## src/rtl/graphite_cmd_fifo.sv

```systemverilog
// -----------------------------------------------------------------------------
// graphite_cmd_fifo
//
// Purpose:
//   This block buffers 32-bit Graphite command words between the CPU and the
//   rasterizer. The CPU writes commands through a small register port, and the
//   block presents them on an AXI-stream master.
//
//   The queue has two parts:
//     - a circular RAM of DEPTH-1 words;
//     - a single output register that drives tdata/tvalid.
//   Together they hold up to DEPTH words.
//
//   Software can read the following state through STATUS:
//     - level;
//     - full;
//     - empty;
//     - a sticky overflow flag.
//
// Ports:
//   clk                pixel/system clock; all logic on its rising edge
//   reset_n_i          synchronous active-low reset
//   sel_i              bus request, held until ack_o
//   wr_i               1 = write, 0 = read (valid while sel_i)
//   addr_i             register index: 0 DATA, 1 STATUS, 2 CONTROL, 3 reserved
//   data_in_i          bus write data
//   data_out_o         bus read data, valid in the ack_o cycle
//   ack_o              one-cycle completion strobe
//   cmd_axis_tvalid_o  command word valid
//   cmd_axis_tready_i  rasterizer ready
//   cmd_axis_tdata_o   command word
//   empty_o            no words held
//   full_o             level equals DEPTH
//   level_o            words held (RAM plus output stage)
// -----------------------------------------------------------------------------
module graphite_cmd_fifo #(
  parameter int DEPTH = 16,
  parameter int LW    = $clog2(DEPTH) + 1
) (
  input  logic          clk,
  input  logic          reset_n_i,
  input  logic          sel_i,
  input  logic          wr_i,
  input  logic [1:0]    addr_i,
  input  logic [31:0]   data_in_i,
  output logic [31:0]   data_out_o,
  output logic          ack_o,
  output logic          cmd_axis_tvalid_o,
  input  logic          cmd_axis_tready_i,
  output logic [31:0]   cmd_axis_tdata_o,
  output logic          empty_o,
  output logic          full_o,
  output logic [LW-1:0] level_o
);

  localparam int RAM_WORDS = DEPTH - 1;
  // Pointer/count width: RAM_WORDS is at most DEPTH-1, which fits in clog2(DEPTH) bits.
  localparam int PW = $clog2(DEPTH);
  localparam logic [PW-1:0] LAST_PTR = PW'(RAM_WORDS - 1);

  localparam logic [1:0] ADDR_DATA    = 2'd0;
  localparam logic [1:0] ADDR_STATUS  = 2'd1;
  localparam logic [1:0] ADDR_CONTROL = 2'd2;

  // Pointers wrap modulo DEPTH-1. DEPTH-1 is not a power of two, so the wrap
  // uses an explicit compare.
  function automatic logic [PW-1:0] ptr_inc(input logic [PW-1:0] p);
    return (p == LAST_PTR) ? '0 : p + PW'(1);
  endfunction

  // ---------------------------------------------------------------------------
  // State
  // ---------------------------------------------------------------------------
  logic [31:0]   ram_q [RAM_WORDS];
  logic          ack_q;
  logic [31:0]   data_out_q,  data_out_d;
  logic          tvalid_q,    tvalid_d;
  logic [31:0]   tdata_q;
  logic [LW-1:0] level_q,     level_d;
  logic          empty_q,     empty_d;
  logic          full_q,      full_d;
  logic          overflow_q,  overflow_d;
  logic [PW-1:0] wr_ptr_q,    wr_ptr_d;
  logic [PW-1:0] rd_ptr_q,    rd_ptr_d;
  logic [PW-1:0] ram_cnt_q,   ram_cnt_d;

  // ---------------------------------------------------------------------------
  // Request decode
  // ---------------------------------------------------------------------------
  logic accept, bus_wr, bus_rd, data_wr, ctrl_wr;
  logic push, drop, flush, ovf_clr, pop, refill;
  logic [31:0] status_word;

  // A request is not re-accepted in its own ack cycle. This gives the one-idle-cycle gap.
  assign accept  = sel_i & ~ack_q;
  assign bus_wr  = accept & wr_i;
  assign bus_rd  = accept & ~wr_i;
  assign data_wr = bus_wr & (addr_i == ADDR_DATA);
  assign ctrl_wr = bus_wr & (addr_i == ADDR_CONTROL);
  assign push    = data_wr & ~full_q;
  assign drop    = data_wr & full_q;
  assign flush   = ctrl_wr & data_in_i[0];
  assign ovf_clr = ctrl_wr & data_in_i[1];
  assign pop     = tvalid_q & cmd_axis_tready_i;
  // The output stage takes the RAM head when the stage is idle or being
  // emptied this edge.
  assign refill  = (~tvalid_q | pop) & (ram_cnt_q != '0);

  assign status_word = {16'h0000, 8'(level_q), 5'b00000, overflow_q, full_q, empty_q};

  // ---------------------------------------------------------------------------
  // Next-state logic
  // ---------------------------------------------------------------------------
  always_comb begin
    data_out_d = '0;
    if (bus_rd && addr_i == ADDR_STATUS) begin
      data_out_d = status_word;
    end

    level_d   = level_q;
    ram_cnt_d = ram_cnt_q;
    wr_ptr_d  = wr_ptr_q;
    rd_ptr_d  = rd_ptr_q;
    tvalid_d  = tvalid_q;

    if (flush) begin
      level_d   = '0;
      ram_cnt_d = '0;
      wr_ptr_d  = '0;
      rd_ptr_d  = '0;
      tvalid_d  = 1'b0;
    end else begin
      case ({push, pop})
        2'b10:   level_d = level_q + LW'(1);
        2'b01:   level_d = level_q - LW'(1);
        default: level_d = level_q;
      endcase
      case ({push, refill})
        2'b10:   ram_cnt_d = ram_cnt_q + PW'(1);
        2'b01:   ram_cnt_d = ram_cnt_q - PW'(1);
        default: ram_cnt_d = ram_cnt_q;
      endcase
      if (push)   wr_ptr_d = ptr_inc(wr_ptr_q);
      if (refill) rd_ptr_d = ptr_inc(rd_ptr_q);
      if (refill)   tvalid_d = 1'b1;
      else if (pop) tvalid_d = 1'b0;
    end

    empty_d = (level_d == '0);
    full_d  = (level_d == LW'(DEPTH));

    // A drop takes priority over a simultaneous clear.
    overflow_d = overflow_q;
    if (drop)         overflow_d = 1'b1;
    else if (ovf_clr) overflow_d = 1'b0;
  end

  // ---------------------------------------------------------------------------
  // Storage RAM. This block has no reset so that it maps onto block RAM.
  // ---------------------------------------------------------------------------
  always_ff @(posedge clk) begin
    if (push) begin
      ram_q[wr_ptr_q] <= data_in_i;
    end
  end

  // ---------------------------------------------------------------------------
  // Control registers and output stage
  // ---------------------------------------------------------------------------
  always_ff @(posedge clk) begin
    if (!reset_n_i) begin
      ack_q      <= 1'b0;
      data_out_q <= '0;
      tvalid_q   <= 1'b0;
      tdata_q    <= '0;
      level_q    <= '0;
      empty_q    <= 1'b1;
      full_q     <= 1'b0;
      overflow_q <= 1'b0;
      wr_ptr_q   <= '0;
      rd_ptr_q   <= '0;
      ram_cnt_q  <= '0;
    end else begin
      ack_q      <= accept;
      data_out_q <= data_out_d;
      tvalid_q   <= tvalid_d;
      level_q    <= level_d;
      empty_q    <= empty_d;
      full_q     <= full_d;
      overflow_q <= overflow_d;
      wr_ptr_q   <= wr_ptr_d;
      rd_ptr_q   <= rd_ptr_d;
      ram_cnt_q  <= ram_cnt_d;
      // The RAM is read with a registered read straight into the output
      // stage. tdata is otherwise held until the word is popped.
      if (flush)       tdata_q <= '0;
      else if (refill) tdata_q <= ram_q[rd_ptr_q];
    end
  end

  assign ack_o             = ack_q;
  assign data_out_o        = data_out_q;
  assign cmd_axis_tvalid_o = tvalid_q;
  assign cmd_axis_tdata_o  = tdata_q;
  assign empty_o           = empty_q;
  assign full_o            = full_q;
  assign level_o           = level_q;

endmodule

```

## config.mk

```make
export PLATFORM = ihp-sg13g2
export DESIGN_NAME = graphite_cmd_fifo
export DESIGN_NICKNAME = d
export VERILOG_FILES = /design/src/rtl/graphite_cmd_fifo.sv
export SDC_FILE = /design/constraint.sdc
export NUM_CORES = 1
export LEC_CHECK = 0
export BUFFER_PORTS_ARGS = -buffer_cell sg13g2_buf_1
export CORE_AREA = 20 20 328 331
export CTS_BUF_LIST = sg13g2_buf_2 sg13g2_buf_4 sg13g2_buf_8
export DETAILED_ROUTE_END_ITERATION = 10
export DIE_AREA = 0 0 348 351
export HOLD_SLACK_MARGIN = 0.15
export PLACE_DENSITY_LB_ADDON = 0.05
export RECOVER_POWER = 25
export SYNTH_ARGS = -nofsm -noshare
export SYNTH_HDL_FRONTEND = slang
export SYNTH_SLANG_ARGS = --single-unit
```

## constraint.sdc

```tcl
create_clock -name clk -period 1.5 [get_ports clk]
set_clock_uncertainty 0.2 [all_clocks]
set_input_delay 0.075 -clock clk [delete_from_list [all_inputs] [get_ports clk]]
set_output_delay 0.075 -clock clk [all_outputs]
set_load 0.005 [all_outputs]
```

======== Word level (Yosys, flattened, before mapping) ========
Memories as Yosys holds them, arrays and structs flattened. A register that Yosys moved wholly into a read port is not among the register bits.
Index checks and enable logic that the tools add are counted.
cells by class
  $add $sub $neg .......................... 6
  multiply operators ...................... 0
  divide/modulo/power cells ............... 0
  order comparisons ....................... 0
  equality and inequality tests ........... 9
  shift-type cells ........................ 0
  muxes and demuxes ....................... 11
  bitwise operators ....................... 17
  reductions and logical operators ........ 9
operator list
  operator             count
  $add 4x1->4 const B  3
  $and 1x1->1          11
  $pmux 5 s2           1
  $eq 4x4->1 const B   2
  $mux 4               2
  $pmux 4 s2           1
  $eq 2x1->1 const B   3
  $eq 2x2->1 const B   3
  $mux 1               6
  $reduce_bool 2->1    3
  $add 5x1->5 const B  1
  $eq 5x5->1 const B   1
  $logic_not 5->1      1
  $mux 5               1
  $not 1->1            5
  $sub 5x1->5 const B  1
  $reduce_bool 4->1    1
  $sub 4x1->4 const B  1
  $logic_not 2->1      1
  $reduce_and 2->1     1
  $reduce_or 2->1      1
  $logic_and 1x1->1    1
  $or 1x1->1           1
storage, ports and cells
  register bits ........................... 54
  bits in latches ......................... 0
  RAM bits ................................ 480
  memory bits (read-only) ................. 0
  input port bits ......................... 39
  output and inout port bits .............. 73
  logic and storage cells ................. 64
  memories ................................ 1
memory list
  memory  words  width  read ports  clocked after memory_dff  wr ports  RTL line  text
  ram_q   15     32     1           1                         1         74        logic [31:0] ram_q [RAM_WORDS];

======== Logic depth before layout (Yosys ltp) ========
Gate-level depths: netlist (run 1).
  depth in word-level cells ............... 9
  depth in mapped cells ................... 9
  depth with buffers taken out ............ 5

======== Least setup slack after synthesis (run 1) ========
OpenSTA, ideal clock, no wires.
  path kind ............................... register to register
  start point ............................. reg ack_q (netlist: ack_o)
  end point ............................... mem ram_q[0][10]
  library setup time ...................... 0.122 ns
  arrival time ............................ 1.189 ns
  required time ........................... 1.178 ns
  slack ................................... -0.011 ns
  cell stages (with the launch flop) ...... 10
  path buffers ............................ 4
  period minus slack after synthesis ...... 1.511 ns
  path through ............................ dfrbpq_1 -> nand2b_2 -> nor4_2 -> buf_8 -> nand3b_1 -> buf_4 -> nor3_2 -> buf_8 -> buf_16 -> mux2_1
between the ends
  word-level cells in the longest chain between the ends .. 7
ends and longest elaborated chain
  element                       RTL line  text
  from (decl)                   75        logic ack_q;
  from (signal assigned)        184       ack_q <= accept;
  $not 1->1                     95        assign accept = sel_i & ~ack_q;
  $and 1x1->1                   95
  $and 1x1->1                   96        assign bus_wr = accept & wr_i;
  $and 1x1->1                   98        assign data_wr = bus_wr & (addr_i == ADDR_DATA);
  $and 1x1->1                   100       assign push = data_wr & ~full_q;
  $mux 1                        162       if (push) begin
  $mux 1 (not written as such)  163       ram_q[wr_ptr_q] <= data_in_i;
  to (decl)                     74
Every way passes these cells.

======== Final worst setup path (run 1) ========
  start point ............................. in addr_i[0]
  end point ............................... mem ram_q[9][27]
between the ends
  word-level cells in the longest chain between the ends .. 5
ends and longest elaborated chain
  element                       RTL line  text
  from (decl)                   44        input logic [1:0] addr_i,
  $logic_not 2->1               98
  $and 1x1->1                   98
  $and 1x1->1                   100
  $mux 1                        162
  $mux 1 (not written as such)  163
Every way passes these cells.

==> impl_metrics.xml, run 1 <==
<?xml version="1.0" encoding="UTF-8"?>
<metrics>
  <group name="status">
    <metric name="outcome" unit="">finished, violations left</metric>
    <metric name="failed_checks" unit="">max-fanout violations, negative setup slack</metric>
  </group>
  <group name="die">
    <metric name="boundaryPins" unit="">112</metric>
    <metric name="die-width" unit="microns">348</metric>
    <metric name="fp-row-count" unit="">81</metric>
    <metric name="tapcells" unit="">0</metric>
    <metric name="start_util" unit="%">49.8</metric>
    <metric name="placeableCoreArea" unit="sq um">94200</metric>
    <metric name="floorplan.die_area" unit="sq um">122000</metric>
    <metric name="die_h" unit="microns">351</metric>
  </group>
  <group name="worst_setup_path">
    <metric name="timing.setup.critical_path_class" unit="">primary input to flip-flop</metric>
    <metric name="timing.reg2reg.worst_path_depth" unit="">9</metric>
    <metric name="rrSetupSlack" unit="ns">-0.18</metric>
    <metric name="setup.worst_path.end" unit="">ram_q[9][27]</metric>
    <metric name="critical_path.max_fanout" unit="">7</metric>
    <metric name="cp-start-kind" unit="">primary input</metric>
    <metric name="timing.critical_path.arrival" unit="ns">1.74</metric>
    <metric name="worst_r2r_endpoint" unit="">ram_q[2][27]</metric>
    <metric name="critical_path.endpoint_type" unit="">flip-flop</metric>
    <metric name="worst_ep_required_time" unit="ns">1.56</metric>
    <metric name="worst_r2r_startpoint" unit="">ack_o</metric>
    <metric name="crit_start" unit="">addr_i[0]</metric>
  </group>
  <group name="timing">
    <metric name="finalMaxSlewViolations" unit="">0</metric>
    <metric name="worst-slew-pin-transition" unit="ns">0.333</metric>
    <metric name="fin_crit" unit="ns">1.68</metric>
    <metric name="postLayoutSetupSlackWorst" unit="ns">-0.183</metric>
    <metric name="setup-violations-final" unit="">496</metric>
    <metric name="grt_setup_unrepaired" unit="">true</metric>
    <metric name="layout_worst_path_cycle_share" unit="%">112</metric>
    <metric name="maximum_clock_frequency" unit="GHz">0.594</metric>
    <metric name="fanout_violations" unit="">1</metric>
    <metric name="max-slew-margin-rel" unit="%">86.7</metric>
    <metric name="final-hold-violation-count" unit="">0</metric>
  </group>
  <group name="layout">
    <metric name="area_growth" unit="%">46.3</metric>
    <metric name="nets" unit="">3434</metric>
    <metric name="layout_commonest_cell" unit="">sg13g2_dlygate4sd3_1</metric>
    <metric name="fillCellCount" unit="">3739</metric>
    <metric name="layout-drive-gt1-share" unit="%">12.6</metric>
    <metric name="final_area" unit="sq um">68700</metric>
    <metric name="antennaDiodeCount" unit="">0</metric>
    <metric name="mostFrequentLayoutCells" unit="">570 x sg13g2_dlygate4sd3_1, 553 x sg13g2_mux2_1, 542 x sg13g2_tiehi</metric>
    <metric name="utilization" unit="%">72.9</metric>
  </group>
  <group name="global_route">
    <metric name="grt_remaining_overflow" unit="">0</metric>
    <metric name="vias_in_the_first_global_route" unit="">20500</metric>
    <metric name="initial_antenna_violation_count" unit="">0</metric>
    <metric name="grt_start_max_net_pins" unit="">17</metric>
    <metric name="grt_usage" unit="%">10.6</metric>
    <metric name="grt_first_pass_wirelength" unit="mm">152</metric>
  </group>
  <group name="hold_path">
    <metric name="hp-start" unit="">sel_i</metric>
    <metric name="min-delay-path-class" unit="">primary input to flip-flop</metric>
  </group>
  <group name="synthesis">
    <metric name="synthesis.area_per_instance" unit="sq um">24.3</metric>
    <metric name="ys_seq_elements" unit="">542</metric>
    <metric name="share_of_synthesized_area_occupied_by_flip_flops_and_latches" unit="%">56.6</metric>
    <metric name="syn_area" unit="sq um">46900</metric>
    <metric name="synth_cell_type_count" unit="">36</metric>
    <metric name="postSynthCellCount" unit="">1930</metric>
    <metric name="synth_warnings" unit="">1</metric>
  </group>
  <group name="detailed_routing">
    <metric name="drtAntennaViolNets" unit="">0</metric>
    <metric name="first_pass_iters" unit="">5</metric>
    <metric name="post-route-drc-count" unit="">0</metric>
    <metric name="route.detailed.wl_per_inst" unit="microns">29.3</metric>
    <metric name="viasPerCell" unit="">5.48</metric>
    <metric name="dr_total_vias" unit="">18700</metric>
    <metric name="drt-total-wl" unit="mm">99.9</metric>
    <metric name="first_iter_violations" unit="">771</metric>
  </group>
  <group name="clock_tree">
    <metric name="number_of_cts_inserted_buffers" unit="">85</metric>
    <metric name="clock_tree.root_cell" unit="">sg13g2_buf_8</metric>
    <metric name="clock-sinks" unit="">542</metric>
    <metric name="number_of_levels_in_the_clock_h_tree" unit="">4</metric>
    <metric name="clk_pin_slew_worst_paths" unit="ns">0.03</metric>
    <metric name="tritoncts_clock_tree" unit="">built</metric>
    <metric name="clk_path_buf_depth" unit="">3</metric>
    <metric name="clk_latency" unit="ns">0.39</metric>
  </group>
  <group name="place">
    <metric name="gp_congestion" unit="">0.500</metric>
    <metric name="dp.final_hpwl" unit="mm">65.6</metric>
    <metric name="placedInstanceArea" unit="sq um">53700</metric>
    <metric name="portBuffers" unit="">87</metric>
    <metric name="placement.setup.worst_slack" unit="ns">-0.258</metric>
  </group>
  <group name="power">
    <metric name="ir_drop" unit="V">0.00790</metric>
    <metric name="leakage" unit="nW">2300</metric>
    <metric name="pwr_density_cell" unit="nW/um^2">575</metric>
  </group>
  <group name="job">
    <metric name="max-cap-violations" unit="">0</metric>
  </group>
</metrics>
==> cells in the mapped netlist <==
library cell     instances  area [sq um]
sg13g2_mux2_1          553         10000
sg13g2_dfrbpq_1        542         26600
sg13g2_o21ai_1         134          1220
sg13g2_nand2b_1        101           916
sg13g2_buf_1            97           704
sg13g2_buf_2            80           726
sg13g2_mux4_1           64          2440
sg13g2_nor2_1           46           334
sg13g2_a21oi_1          45           408
sg13g2_nor3_1           41           372
sg13g2_nand2_1          40           290
sg13g2_a221oi_1         34           494
sg13g2_buf_4            34           494
sg13g2_buf_8            28           660
sg13g2_and2_1           15           136
sg13g2_buf_16            9           408
sg13g2_nand3_1           9          81.6
sg13g2_nand3b_1          8           102
sg13g2_nor2b_1           7          63.5
sg13g2_xnor2_1           6          87.1
sg13g2_inv_1             5          27.2
sg13g2_nor4_1            5          54.4
sg13g2_nand4_1           4          43.5
sg13g2_nor2_2            3          32.7
sg13g2_or2_1             3          27.2
sg13g2_a21o_1            2          25.4
sg13g2_and4_1            2          29.0
sg13g2_nand2b_2          2          29.0
sg13g2_nor3_2            2          32.7
sg13g2_nor4_2            2          43.5
sg13g2_or4_1             2          29.0
sg13g2_inv_2             1          7.26
sg13g2_or3_1             1          12.7
sg13g2_tiehi             1          7.26
sg13g2_tielo             1          7.26
sg13g2_xor2_1            1          14.5
==> logic make-up (layout without fill, tap and decap cells) <==
family / count (synthesis) / after routing / share of synthesized area [%]
multiplexers: 617 / 617 / 26.6
XOR/XNOR: 7 / 7 / 0.216
flip-flops: 542 / 542 / 56.6
AND/OR/NAND/NOR: 293 / 293 / 5.60
buffers and inverters: 254 / 1166 / 6.45
AO/OA/AOI/OAI: 215 / 215 / 4.57
other: 2 / 566 / 0.0309
==> sequential cells by signal, indices dropped and copies added, names as in the netlist <==
register / count
ack_o: 1
cmd_axis_tdata_o: 32
cmd_axis_tvalid_o: 1
data_out_o: 8
empty_o: 1
full_o: 1
level_o: 5
overflow_q: 1
ram_cnt_q: 4
ram_q: 480
rd_ptr_q: 4
wr_ptr_q: 4
==> worst max-delay path, stage by stage <==
cell	delay, ns
sg13g2_buf_1	0.05
sg13g2_dlygate4sd3_1	0.38
sg13g2_nand2b_2	0.14
sg13g2_nor4_2	0.23
sg13g2_nand3b_1	0.22
sg13g2_buf_2	0.15
sg13g2_nor2_2	0.11
sg13g2_buf_8	0.13
sg13g2_buf_16	0.09
sg13g2_mux2_1	0.16
==> layout make-up <==
type / count / area, sq um / share of cell area (%)
Timing Repair Buffer: 1062 / 18000 / 26.2
Clock inverter: 1 / 7.26 / 0.0106
Sequential cell: 542 / 26600 / 38.7
Multi-Input combinational cell: 1132 / 17700 / 25.8
Tie cell: 566 / 4110 / 5.98
Inverter: 6 / 36.3 / 0.0528
Clock buffer: 97 / 2290 / 3.33
==> routing by layer <==
metal,routed length (microns),GRT usage [%],share of wire (%)
Metal5,8,0,0.0080
Metal4,1520,0.111,1.5
Metal3,45300,17.5,45
Metal2,53100,25.6,53
==> power by group <==
part / switching (W) / internal [W]
registers: 0.000336 / 0.0209
clock network: 0.00375 / 0.00475
logic: 0.00405 / 0.00573
==> per-stage QoR <==
stage               hold WS [ns]  power [W]  std cells  setup TNS, ns
CTS                       -0.239     0.0387       3357         -37.75
finish                    0.0485     0.0395       3406         -52.31
global route             0.00708     0.0409       3406         -85.51
global placement          0.0576     0.0290       2664         -46.16
floorplan                -0.0431     0.0259       2494              0
detailed placement        0.0624     0.0290       2664         -52.46
==> how the worst min path moves through the flow <==
stage	depth (start not counted)	slack, ns	end
3_3_place_gp	1	0.06	data_out_o[0]
3_5_place_dp	1	0.06	data_out_o[0]
5_1_grt	7	0.007	data_out_o[9]
2_1_floorplan	1	-0.04	empty_o
4_1_cts	2	-0.24	ram_q[10][17]
6_report	7	0.05	data_out_o[9]
==> what timing repair did <==
item,4_1_cts,5_1_grt
resized for setup,121,141
setup buffers,44,40
endpoints found under the hold margin,538,49
hold buffers,553,19
cloned,0,0
pin swaps,30,69
endpoints found under the setup margin,507,529
Power figures use the tool's default switching activity.
==> inputs of run 2 (changes only) <==
--- a/config.mk
+++ b/config.mk
@@ -5,12 +5,14 @@
 export SDC_FILE = /design/constraint.sdc
 export NUM_CORES = 1
 export LEC_CHECK = 0
-export BUFFER_PORTS_ARGS = -buffer_cell sg13g2_buf_1
 export CORE_AREA = 20 20 328 331
 export CTS_BUF_LIST = sg13g2_buf_2 sg13g2_buf_4 sg13g2_buf_8
+export CTS_CLUSTER_DIAMETER = 40
 export DETAILED_ROUTE_END_ITERATION = 10
 export DIE_AREA = 0 0 348 351
+export DONT_BUFFER_PORTS = 1
 export HOLD_SLACK_MARGIN = 0.15
+export MAX_ROUTING_LAYER = Metal4
 export PLACE_DENSITY_LB_ADDON = 0.05
 export RECOVER_POWER = 25
 export SYNTH_ARGS = -nofsm -noshare
==> run 2 against run 1 <==
Effect of this change:
- total power grew 8.0%
- clock-buffer cell count is 64 higher
- routed wire length fell by 3.6%
- sequential cell count unchanged
- sequential power about the same
- the run ends with negative hold slack, max-fanout violations, negative setup slack unresolved
- first-iteration DRC count fell by 17%
- die area did not move
- via count down 5.3%
- critical path depth shrank 1
- design area is 3.6% lower
==> impl_metrics.xml, run 2 (synthesis results as in run 1) <==
<?xml version="1.0" encoding="UTF-8"?>
<metrics>
  <group name="place">
    <metric name="portBuffers" unit="">0</metric>
    <metric name="dp.final_hpwl" unit="mm">63.6</metric>
    <metric name="placedInstanceArea" unit="sq um">52900</metric>
    <metric name="placed_cells_incl_taps" unit="">2556</metric>
    <metric name="gp_congestion" unit="">0.620</metric>
  </group>
  <group name="timing">
    <metric name="fin_crit" unit="ns">1.66</metric>
    <metric name="grt_setup_unrepaired" unit="">true</metric>
    <metric name="fanout_violations" unit="">4</metric>
    <metric name="worst-slew-pin-transition" unit="ns">0.359</metric>
    <metric name="maximum_clock_frequency" unit="GHz">0.602</metric>
    <metric name="max-slew-margin-rel" unit="%">85.7</metric>
    <metric name="fin_worst_hold_slack" unit="ns">-0.386</metric>
    <metric name="final-hold-violation-count" unit="">38</metric>
    <metric name="setup-violations-final" unit="">436</metric>
    <metric name="layout_worst_path_cycle_share" unit="%">111</metric>
    <metric name="finalMaxSlewViolations" unit="">0</metric>
    <metric name="postLayoutSetupSlackWorst" unit="ns">-0.161</metric>
  </group>
  <group name="clock_tree">
    <metric name="tritoncts_clock_tree" unit="">built</metric>
    <metric name="clk_latency" unit="ns">0.41</metric>
    <metric name="number_of_levels_in_the_clock_h_tree" unit="">4</metric>
    <metric name="number_of_cts_inserted_buffers" unit="">129</metric>
    <metric name="clk_pin_slew_worst_paths" unit="ns">0.03</metric>
    <metric name="clk_path_buf_depth" unit="">3</metric>
    <metric name="clock-sinks" unit="">542</metric>
    <metric name="clock_tree.root_cell" unit="">sg13g2_buf_8</metric>
  </group>
  <group name="hold_path">
    <metric name="min_delay_worst_endpoint" unit="">ram_q[4][27]</metric>
    <metric name="min-delay-path-class" unit="">primary input to flip-flop</metric>
    <metric name="holdPathStages" unit="">1</metric>
    <metric name="hp-start" unit="">data_in_i[27]</metric>
  </group>
  <group name="job">
    <metric name="max-cap-violations" unit="">0</metric>
  </group>
  <group name="power">
    <metric name="pwr_density_cell" unit="nW/um^2">644</metric>
    <metric name="share_seq_of_total_power" unit="%">50.0</metric>
    <metric name="p_sw_share" unit="%">20.8</metric>
    <metric name="leakage" unit="nW">2390</metric>
    <metric name="internal_power" unit="W">0.0338</metric>
    <metric name="p_clk_share" unit="%">30.0</metric>
    <metric name="pwr-share-comb" unit="%">19.9</metric>
    <metric name="ir_drop" unit="V">0.0267</metric>
    <metric name="power.net_switching" unit="W">0.00888</metric>
  </group>
  <group name="die">
    <metric name="start_util" unit="%">49.8</metric>
    <metric name="tapcells" unit="">0</metric>
    <metric name="floorplan.die_area" unit="sq um">122000</metric>
    <metric name="placeableCoreArea" unit="sq um">94200</metric>
    <metric name="fp-row-count" unit="">81</metric>
    <metric name="die-width" unit="microns">348</metric>
    <metric name="boundaryPins" unit="">112</metric>
    <metric name="die_h" unit="microns">351</metric>
  </group>
  <group name="worst_setup_path">
    <metric name="crit_chain" unit="">nand2b_2 -&gt; nor4_2 -&gt; nand3b_1 -&gt; buf_4 -&gt; buf_1 -&gt; nor2_2 -&gt; buf_8 -&gt; buf_16 -&gt; mux2_1</metric>
    <metric name="crit_path_max_incr_delay" unit="ns">0.18</metric>
    <metric name="critical_path.endpoint_type" unit="">flip-flop</metric>
    <metric name="worst_ep_required_time" unit="ns">1.57</metric>
    <metric name="worst_r2r_endpoint" unit="">ram_q[13][26]</metric>
    <metric name="timing.setup.critical_path_class" unit="">flip-flop to flip-flop</metric>
    <metric name="rrSetupSlack" unit="ns">-0.16</metric>
    <metric name="critical_path.max_fanout" unit="">8</metric>
    <metric name="cp-start-kind" unit="">flip-flop</metric>
    <metric name="timing.critical_path.buf_inv" unit="">4</metric>
    <metric name="worst_path_dominant_cell_family" unit="">simple AND/OR/NAND/NOR gates</metric>
    <metric name="worst_r2r_startpoint" unit="">ack_o</metric>
    <metric name="cpMaxStageDelayCell" unit="">sg13g2_dfrbpq_1</metric>
    <metric name="timing.critical_path.arrival" unit="ns">1.73</metric>
    <metric name="timing.reg2reg.worst_path_depth" unit="">9</metric>
  </group>
  <group name="layout">
    <metric name="mostFrequentLayoutCells" unit="">553 x sg13g2_mux2_1, 542 x sg13g2_tiehi, 540 x sg13g2_dfrbpq_1</metric>
    <metric name="layout-drive-gt1-share" unit="%">16.4</metric>
    <metric name="layout_commonest_cell" unit="">sg13g2_mux2_1</metric>
    <metric name="largest_register_ff_count" unit="">480</metric>
    <metric name="area_growth" unit="%">41.1</metric>
    <metric name="multi_input_comb_area" unit="sq um">17600</metric>
    <metric name="register_bank_with_the_most_flops" unit="">ram_q</metric>
    <metric name="final_area" unit="sq um">66200</metric>
    <metric name="nets" unit="">3175</metric>
    <metric name="fillCellCount" unit="">3963</metric>
    <metric name="cell_count_final_fillers_out" unit="">3224</metric>
    <metric name="antennaDiodeCount" unit="">0</metric>
    <metric name="regArea" unit="sq um">26600</metric>
  </group>
  <group name="detailed_routing">
    <metric name="first_pass_iters" unit="">5</metric>
    <metric name="drt-metal2-wl" unit="mm">51.1</metric>
    <metric name="first_iter_violations" unit="">642</metric>
    <metric name="route.detailed.wl_per_inst" unit="microns">29.9</metric>
    <metric name="detailroute.wirelength.metal3" unit="mm">44.4</metric>
    <metric name="post-route-drc-count" unit="">0</metric>
    <metric name="dr_wl_metal4" unit="microns">684</metric>
    <metric name="dr_total_vias" unit="">17700</metric>
    <metric name="viasPerCell" unit="">5.48</metric>
    <metric name="drtAntennaViolNets" unit="">0</metric>
    <metric name="drt-total-wl" unit="mm">96.3</metric>
  </group>
  <group name="status">
    <metric name="failed_checks" unit="">negative hold slack, max-fanout violations, negative setup slack</metric>
    <metric name="outcome" unit="">finished, violations left</metric>
  </group>
  <group name="global_route">
    <metric name="grt_first_pass_wirelength" unit="mm">137</metric>
    <metric name="grt_usage" unit="%">13.3</metric>
    <metric name="vias_in_the_first_global_route" unit="">18400</metric>
    <metric name="grt_start_max_net_pins" unit="">17</metric>
    <metric name="initial_antenna_violation_count" unit="">0</metric>
    <metric name="grt_remaining_overflow" unit="">0</metric>
  </group>
</metrics>
[run 2: cell types whose count changed in the layout (fill, tap and decap cells not counted), moves of 3 or more]
cell and change:
sg13g2_a21oi_1 +7, sg13g2_a21oi_2 -7, sg13g2_buf_1 -68, sg13g2_buf_16 -3, sg13g2_buf_2 +3, sg13g2_buf_4 -3
sg13g2_buf_8 +72, sg13g2_dlygate4sd3_1 -240, sg13g2_inv_1 +15, sg13g2_inv_2 +24, sg13g2_inv_4 +18
[run 2: through the flow]
| step | utilization [%] | hold WS (ns) | worst slack [ns] | TNS, ns | power, W |
|---|---|---|---|---|---|
| final | 70.3 | -0.386 | -0.161 | -37.49 | 0.0426 |
| after global placement | 56.2 | -0.0363 | -0.144 | -35.88 | 0.0285 |
| after CTS | 65.7 | -0.428 | -0.133 | -32.01 | 0.0419 |
| after global routing | 70.3 | -0.437 | -0.315 | -94.11 | 0.0440 |
| after detailed placement | 56.2 | -0.0390 | -0.473 | -44.73 | 0.0286 |
| after floorplan | - | -0.0431 | 0.0184 | 0 | 0.0259 |
[run 2: worst max path at each step]
| stage | end | start | cells past startpoint | slack, ns |
|---|---|---|---|---|
| after floorplan | ram_q[0][10] | ack_o | 9 | 0.02 |
| after global placement | ram_q[10][28] | ack_o | 7 | -0.14 |
| after detailed placement | ram_q[2][17] | ack_o | 7 | -0.47 |
| after CTS | ram_q[9][27] | ack_o | 8 | -0.13 |
| after global routing | ram_q[13][28] | ack_o | 9 | -0.32 |
| final | ram_q[13][26] | ack_o | 9 | -0.16 |
[run 2: layout make-up]
type / count / area share, %
Inverter: 6 / 0.0521
Tie cell: 566 / 6.20
Sequential cell: 542 / 40.1
Multi-Input combinational cell: 1132 / 26.7
Clock buffer: 161 / 5.74
Timing Repair Buffer: 759 / 20.5
Clock inverter: 58 / 0.696
[run 2: repair_timing]
item | CTS | global route
setup endpoints to repair | 502 | 533
pin swaps | 18 | 55
setup buffers | 38 | 39
gates resized for setup | 138 | 134
hold endpoints to repair | 542 | 399
hold buffers | 170 | 162
[run 2: metal layers]
metal | global-route usage (%) | up-vias | part of all wire (%)
Metal1 | - | 9340 | -
Metal2 | 22.5 | 8192 | 53
Metal3 | 16.6 | 150 | 46
Metal4 | 0.00348 | 0 | 0.71
Metal5 | - | - | 0
[run 2: power by group through the flow]
stage	logic [W]	registers [W]	clock network, W
after floorplan	0.00460	0.0213	0
after global placement	0.00697	0.0215	0
after detailed placement	0.00702	0.0216	0
after CTS	0.00765	0.0214	0.0129
after global routing	0.00911	0.0214	0.0135
final	0.00850	0.0213	0.0128
==> inputs of run 3 (changes only) <==
==> constraint.sdc (replaced) <==
create_clock -name clk -period 1.4 [get_ports clk]
set_clock_uncertainty 0.2 [all_clocks]
set_input_delay 0.07 -clock clk [delete_from_list [all_inputs] [get_ports clk]]
set_output_delay 0.07 -clock clk [all_outputs]
set_load 0.005 [all_outputs]
==> run 3 against run 2 <==
Effect of this change:
- the run still ends with negative hold slack, max-fanout violations, negative setup slack unresolved
- fmax is 6.0% higher
- global-route usage is 0.22 points higher
- worst hold slack better by 0.18 ns
- die area stayed put
- critical path depth is 1 lower
- sequential power is 8% higher
- routed wire length is 0.51% lower
- critical path type unchanged
- largest cell class unchanged
- highest routed layer unchanged
==> impl_metrics.xml, run 3 (synthesis results as in run 1) <==
<?xml version="1.0" encoding="UTF-8"?>
<metrics>
  <group name="die">
    <metric name="floorplan.die_area" unit="sq um">122000</metric>
    <metric name="placeableCoreArea" unit="sq um">94200</metric>
    <metric name="start_util" unit="%">49.8</metric>
    <metric name="die_h" unit="microns">351</metric>
    <metric name="die-width" unit="microns">348</metric>
    <metric name="boundaryPins" unit="">112</metric>
    <metric name="fp-row-count" unit="">81</metric>
    <metric name="tapcells" unit="">0</metric>
  </group>
  <group name="layout">
    <metric name="register_bank_with_the_most_flops" unit="">ram_q</metric>
    <metric name="layout-drive-gt1-share" unit="%">19.0</metric>
    <metric name="regArea" unit="sq um">26600</metric>
    <metric name="area_growth" unit="%">38.9</metric>
    <metric name="final_area" unit="sq um">65200</metric>
    <metric name="layout_commonest_cell" unit="">sg13g2_mux2_1</metric>
    <metric name="multi_input_comb_area" unit="sq um">17800</metric>
    <metric name="fillCellCount" unit="">3961</metric>
    <metric name="mostFrequentLayoutCells" unit="">553 x sg13g2_mux2_1, 542 x sg13g2_tiehi, 539 x sg13g2_dfrbpq_1</metric>
    <metric name="nets" unit="">3076</metric>
    <metric name="antennaDiodeCount" unit="">0</metric>
    <metric name="largest_register_ff_count" unit="">480</metric>
  </group>
  <group name="worst_setup_path">
    <metric name="timing.reg2reg.worst_path_depth" unit="">8</metric>
    <metric name="rrSetupSlack" unit="ns">-0.17</metric>
    <metric name="critical_path.endpoint_type" unit="">flip-flop</metric>
    <metric name="timing.critical_path.arrival" unit="ns">1.68</metric>
    <metric name="cp-start-kind" unit="">flip-flop</metric>
    <metric name="worst_r2r_endpoint" unit="">ram_q[4][16]</metric>
    <metric name="timing.setup.critical_path_class" unit="">flip-flop to flip-flop</metric>
    <metric name="worst_ep_required_time" unit="ns">1.51</metric>
    <metric name="critical_path.max_fanout" unit="">8</metric>
    <metric name="worst_r2r_startpoint" unit="">ack_o</metric>
  </group>
  <group name="detailed_routing">
    <metric name="post-route-drc-count" unit="">0</metric>
    <metric name="first_pass_iters" unit="">4</metric>
    <metric name="first_iter_violations" unit="">660</metric>
    <metric name="dr_total_vias" unit="">17300</metric>
    <metric name="drtAntennaViolNets" unit="">0</metric>
    <metric name="route.detailed.wl_per_inst" unit="microns">30.7</metric>
    <metric name="viasPerCell" unit="">5.53</metric>
    <metric name="drt-total-wl" unit="mm">95.8</metric>
  </group>
  <group name="hold_path">
    <metric name="hp-start" unit="">sel_i</metric>
    <metric name="holdPathStages" unit="">5</metric>
    <metric name="min_delay_worst_endpoint" unit="">overflow_q</metric>
    <metric name="min-delay-path-class" unit="">primary input to flip-flop</metric>
  </group>
  <group name="timing">
    <metric name="fin_setup_tns" unit="ns">-51.33</metric>
    <metric name="maximum_clock_frequency" unit="GHz">0.638</metric>
    <metric name="max-slew-margin-rel" unit="%">84.1</metric>
    <metric name="postLayoutSetupSlackWorst" unit="ns">-0.168</metric>
    <metric name="grt_setup_unrepaired" unit="">true</metric>
    <metric name="finalMaxSlewViolations" unit="">0</metric>
    <metric name="final-hold-violation-count" unit="">10</metric>
    <metric name="fin_crit" unit="ns">1.57</metric>
    <metric name="fin_worst_hold_slack" unit="ns">-0.208</metric>
    <metric name="worst-slew-pin-transition" unit="ns">0.399</metric>
    <metric name="layout_worst_path_cycle_share" unit="%">112</metric>
    <metric name="fanout_violations" unit="">5</metric>
    <metric name="setup-violations-final" unit="">512</metric>
  </group>
  <group name="global_route">
    <metric name="grt_remaining_overflow" unit="">0</metric>
    <metric name="grt_start_max_net_pins" unit="">17</metric>
    <metric name="grt_first_pass_wirelength" unit="mm">138</metric>
    <metric name="initial_antenna_violation_count" unit="">0</metric>
    <metric name="vias_in_the_first_global_route" unit="">18300</metric>
    <metric name="grt_usage" unit="%">13.6</metric>
  </group>
  <group name="clock_tree">
    <metric name="number_of_levels_in_the_clock_h_tree" unit="">5</metric>
    <metric name="clock-sinks" unit="">542</metric>
    <metric name="clk_path_buf_depth" unit="">4</metric>
    <metric name="clk_latency" unit="ns">0.44</metric>
    <metric name="clock_tree.root_cell" unit="">sg13g2_buf_8</metric>
    <metric name="number_of_cts_inserted_buffers" unit="">166</metric>
    <metric name="clk_pin_slew_worst_paths" unit="ns">0.03</metric>
    <metric name="tritoncts_clock_tree" unit="">built</metric>
  </group>
  <group name="power">
    <metric name="leakage" unit="nW">2450</metric>
    <metric name="pwr_density_cell" unit="nW/um^2">748</metric>
    <metric name="ir_drop" unit="V">0.0207</metric>
  </group>
  <group name="place">
    <metric name="placement.setup.worst_slack" unit="ns">-0.212</metric>
    <metric name="portBuffers" unit="">0</metric>
    <metric name="placedInstanceArea" unit="sq um">53100</metric>
    <metric name="gp_congestion" unit="">0.617</metric>
    <metric name="dp.final_hpwl" unit="mm">64.7</metric>
  </group>
  <group name="status">
    <metric name="outcome" unit="">finished, violations left</metric>
    <metric name="failed_checks" unit="">negative hold slack, max-fanout violations, negative setup slack</metric>
  </group>
  <group name="job">
    <metric name="max-cap-violations" unit="">0</metric>
  </group>
</metrics>
==> run 3: changes by cell type in the layout (fill, tap and decap cells not counted), sizes merged <==
cell,delta
buf,+60
dlygate4sd3,-163
inv,+3
==> run 3: power by group <==
| part | internal [W] | switching, W | total [W] |
|---|---|---|---|
| sequential | 0.0224 | 0.000472 | 0.0229 |
| combinational | 0.00587 | 0.00421 | 0.0101 |
| clock | 0.0104 | 0.00542 | 0.0158 |
| total | 0.0387 | 0.0101 | 0.0488 |
==> run 3: cell type report <==
| cell class | instances | area share, % |
|---|---|---|
| clock inverter | 61 | 0.687 |
| timing repair buffer | 623 | 17.9 |
| tie | 566 | 6.30 |
| sequential | 542 | 40.7 |
| multi-input combinational | 1132 | 27.3 |
| inverter | 6 | 0.0529 |
| clock buffer | 194 | 7.02 |
==> run 3: critical path, cell delays in order, from the launching register on <==
cell and delay [ns]:
sg13g2_dfrbpq_1 0.17, sg13g2_nand2b_2 0.12, sg13g2_nor4_2 0.15, sg13g2_nand3b_1 0.14
sg13g2_buf_4 0.12, sg13g2_nor3_2 0.14, sg13g2_buf_2 0.15, sg13g2_buf_8 0.11
sg13g2_mux2_1 0.16
==> run 3: worst max-delay path by stage <==
stage | from | to | slack [ns] | cells past startpoint
global placement | ack_o | ram_q[11][0] | -0.21 | 7
detailed placement | ack_o | ram_q[11][0] | -0.21 | 7
finish | ack_o | ram_q[4][16] | -0.17 | 8
CTS | ack_o | ram_q[7][9] | -0.18 | 7
global route | ack_o | ram_q[4][27] | -0.26 | 8
floorplan | ack_o | ram_q[0][10] | -0.08 | 9
==> run 3: what timing repair did <==
action | 4_1_cts | 5_1_grt
resized for setup | 146 | 175
endpoints found under the setup margin | 510 | 539
hold buffers | 92 | 77
pin swaps | 62 | 105
hold endpoints to repair | 542 | 507
setup buffers | 42 | 60
==> run 3: per-stage QoR <==
| step | instances | util (%) | power [W] |
|---|---|---|---|
| final | 3124 | 69.2 | 0.0488 |
| after global routing | 3124 | 69.2 | 0.0504 |
| after CTS | 2945 | 65.2 | 0.0479 |
| after detailed placement | 2560 | 56.4 | 0.0310 |
| after global placement | 2560 | 56.4 | 0.0309 |
| after floorplan | 2494 | - | 0.0278 |
==> run 3: per-layer routing <==
layer / track usage [%] / vias to the layer above / wire length [microns]
Metal2: 22.7 / 7967 / 49300
Metal1: - / 9122 / -
Metal5: - / - / 0
Metal4: 0 / 0 / 1250
Metal3: 17.1 / 197 / 45200
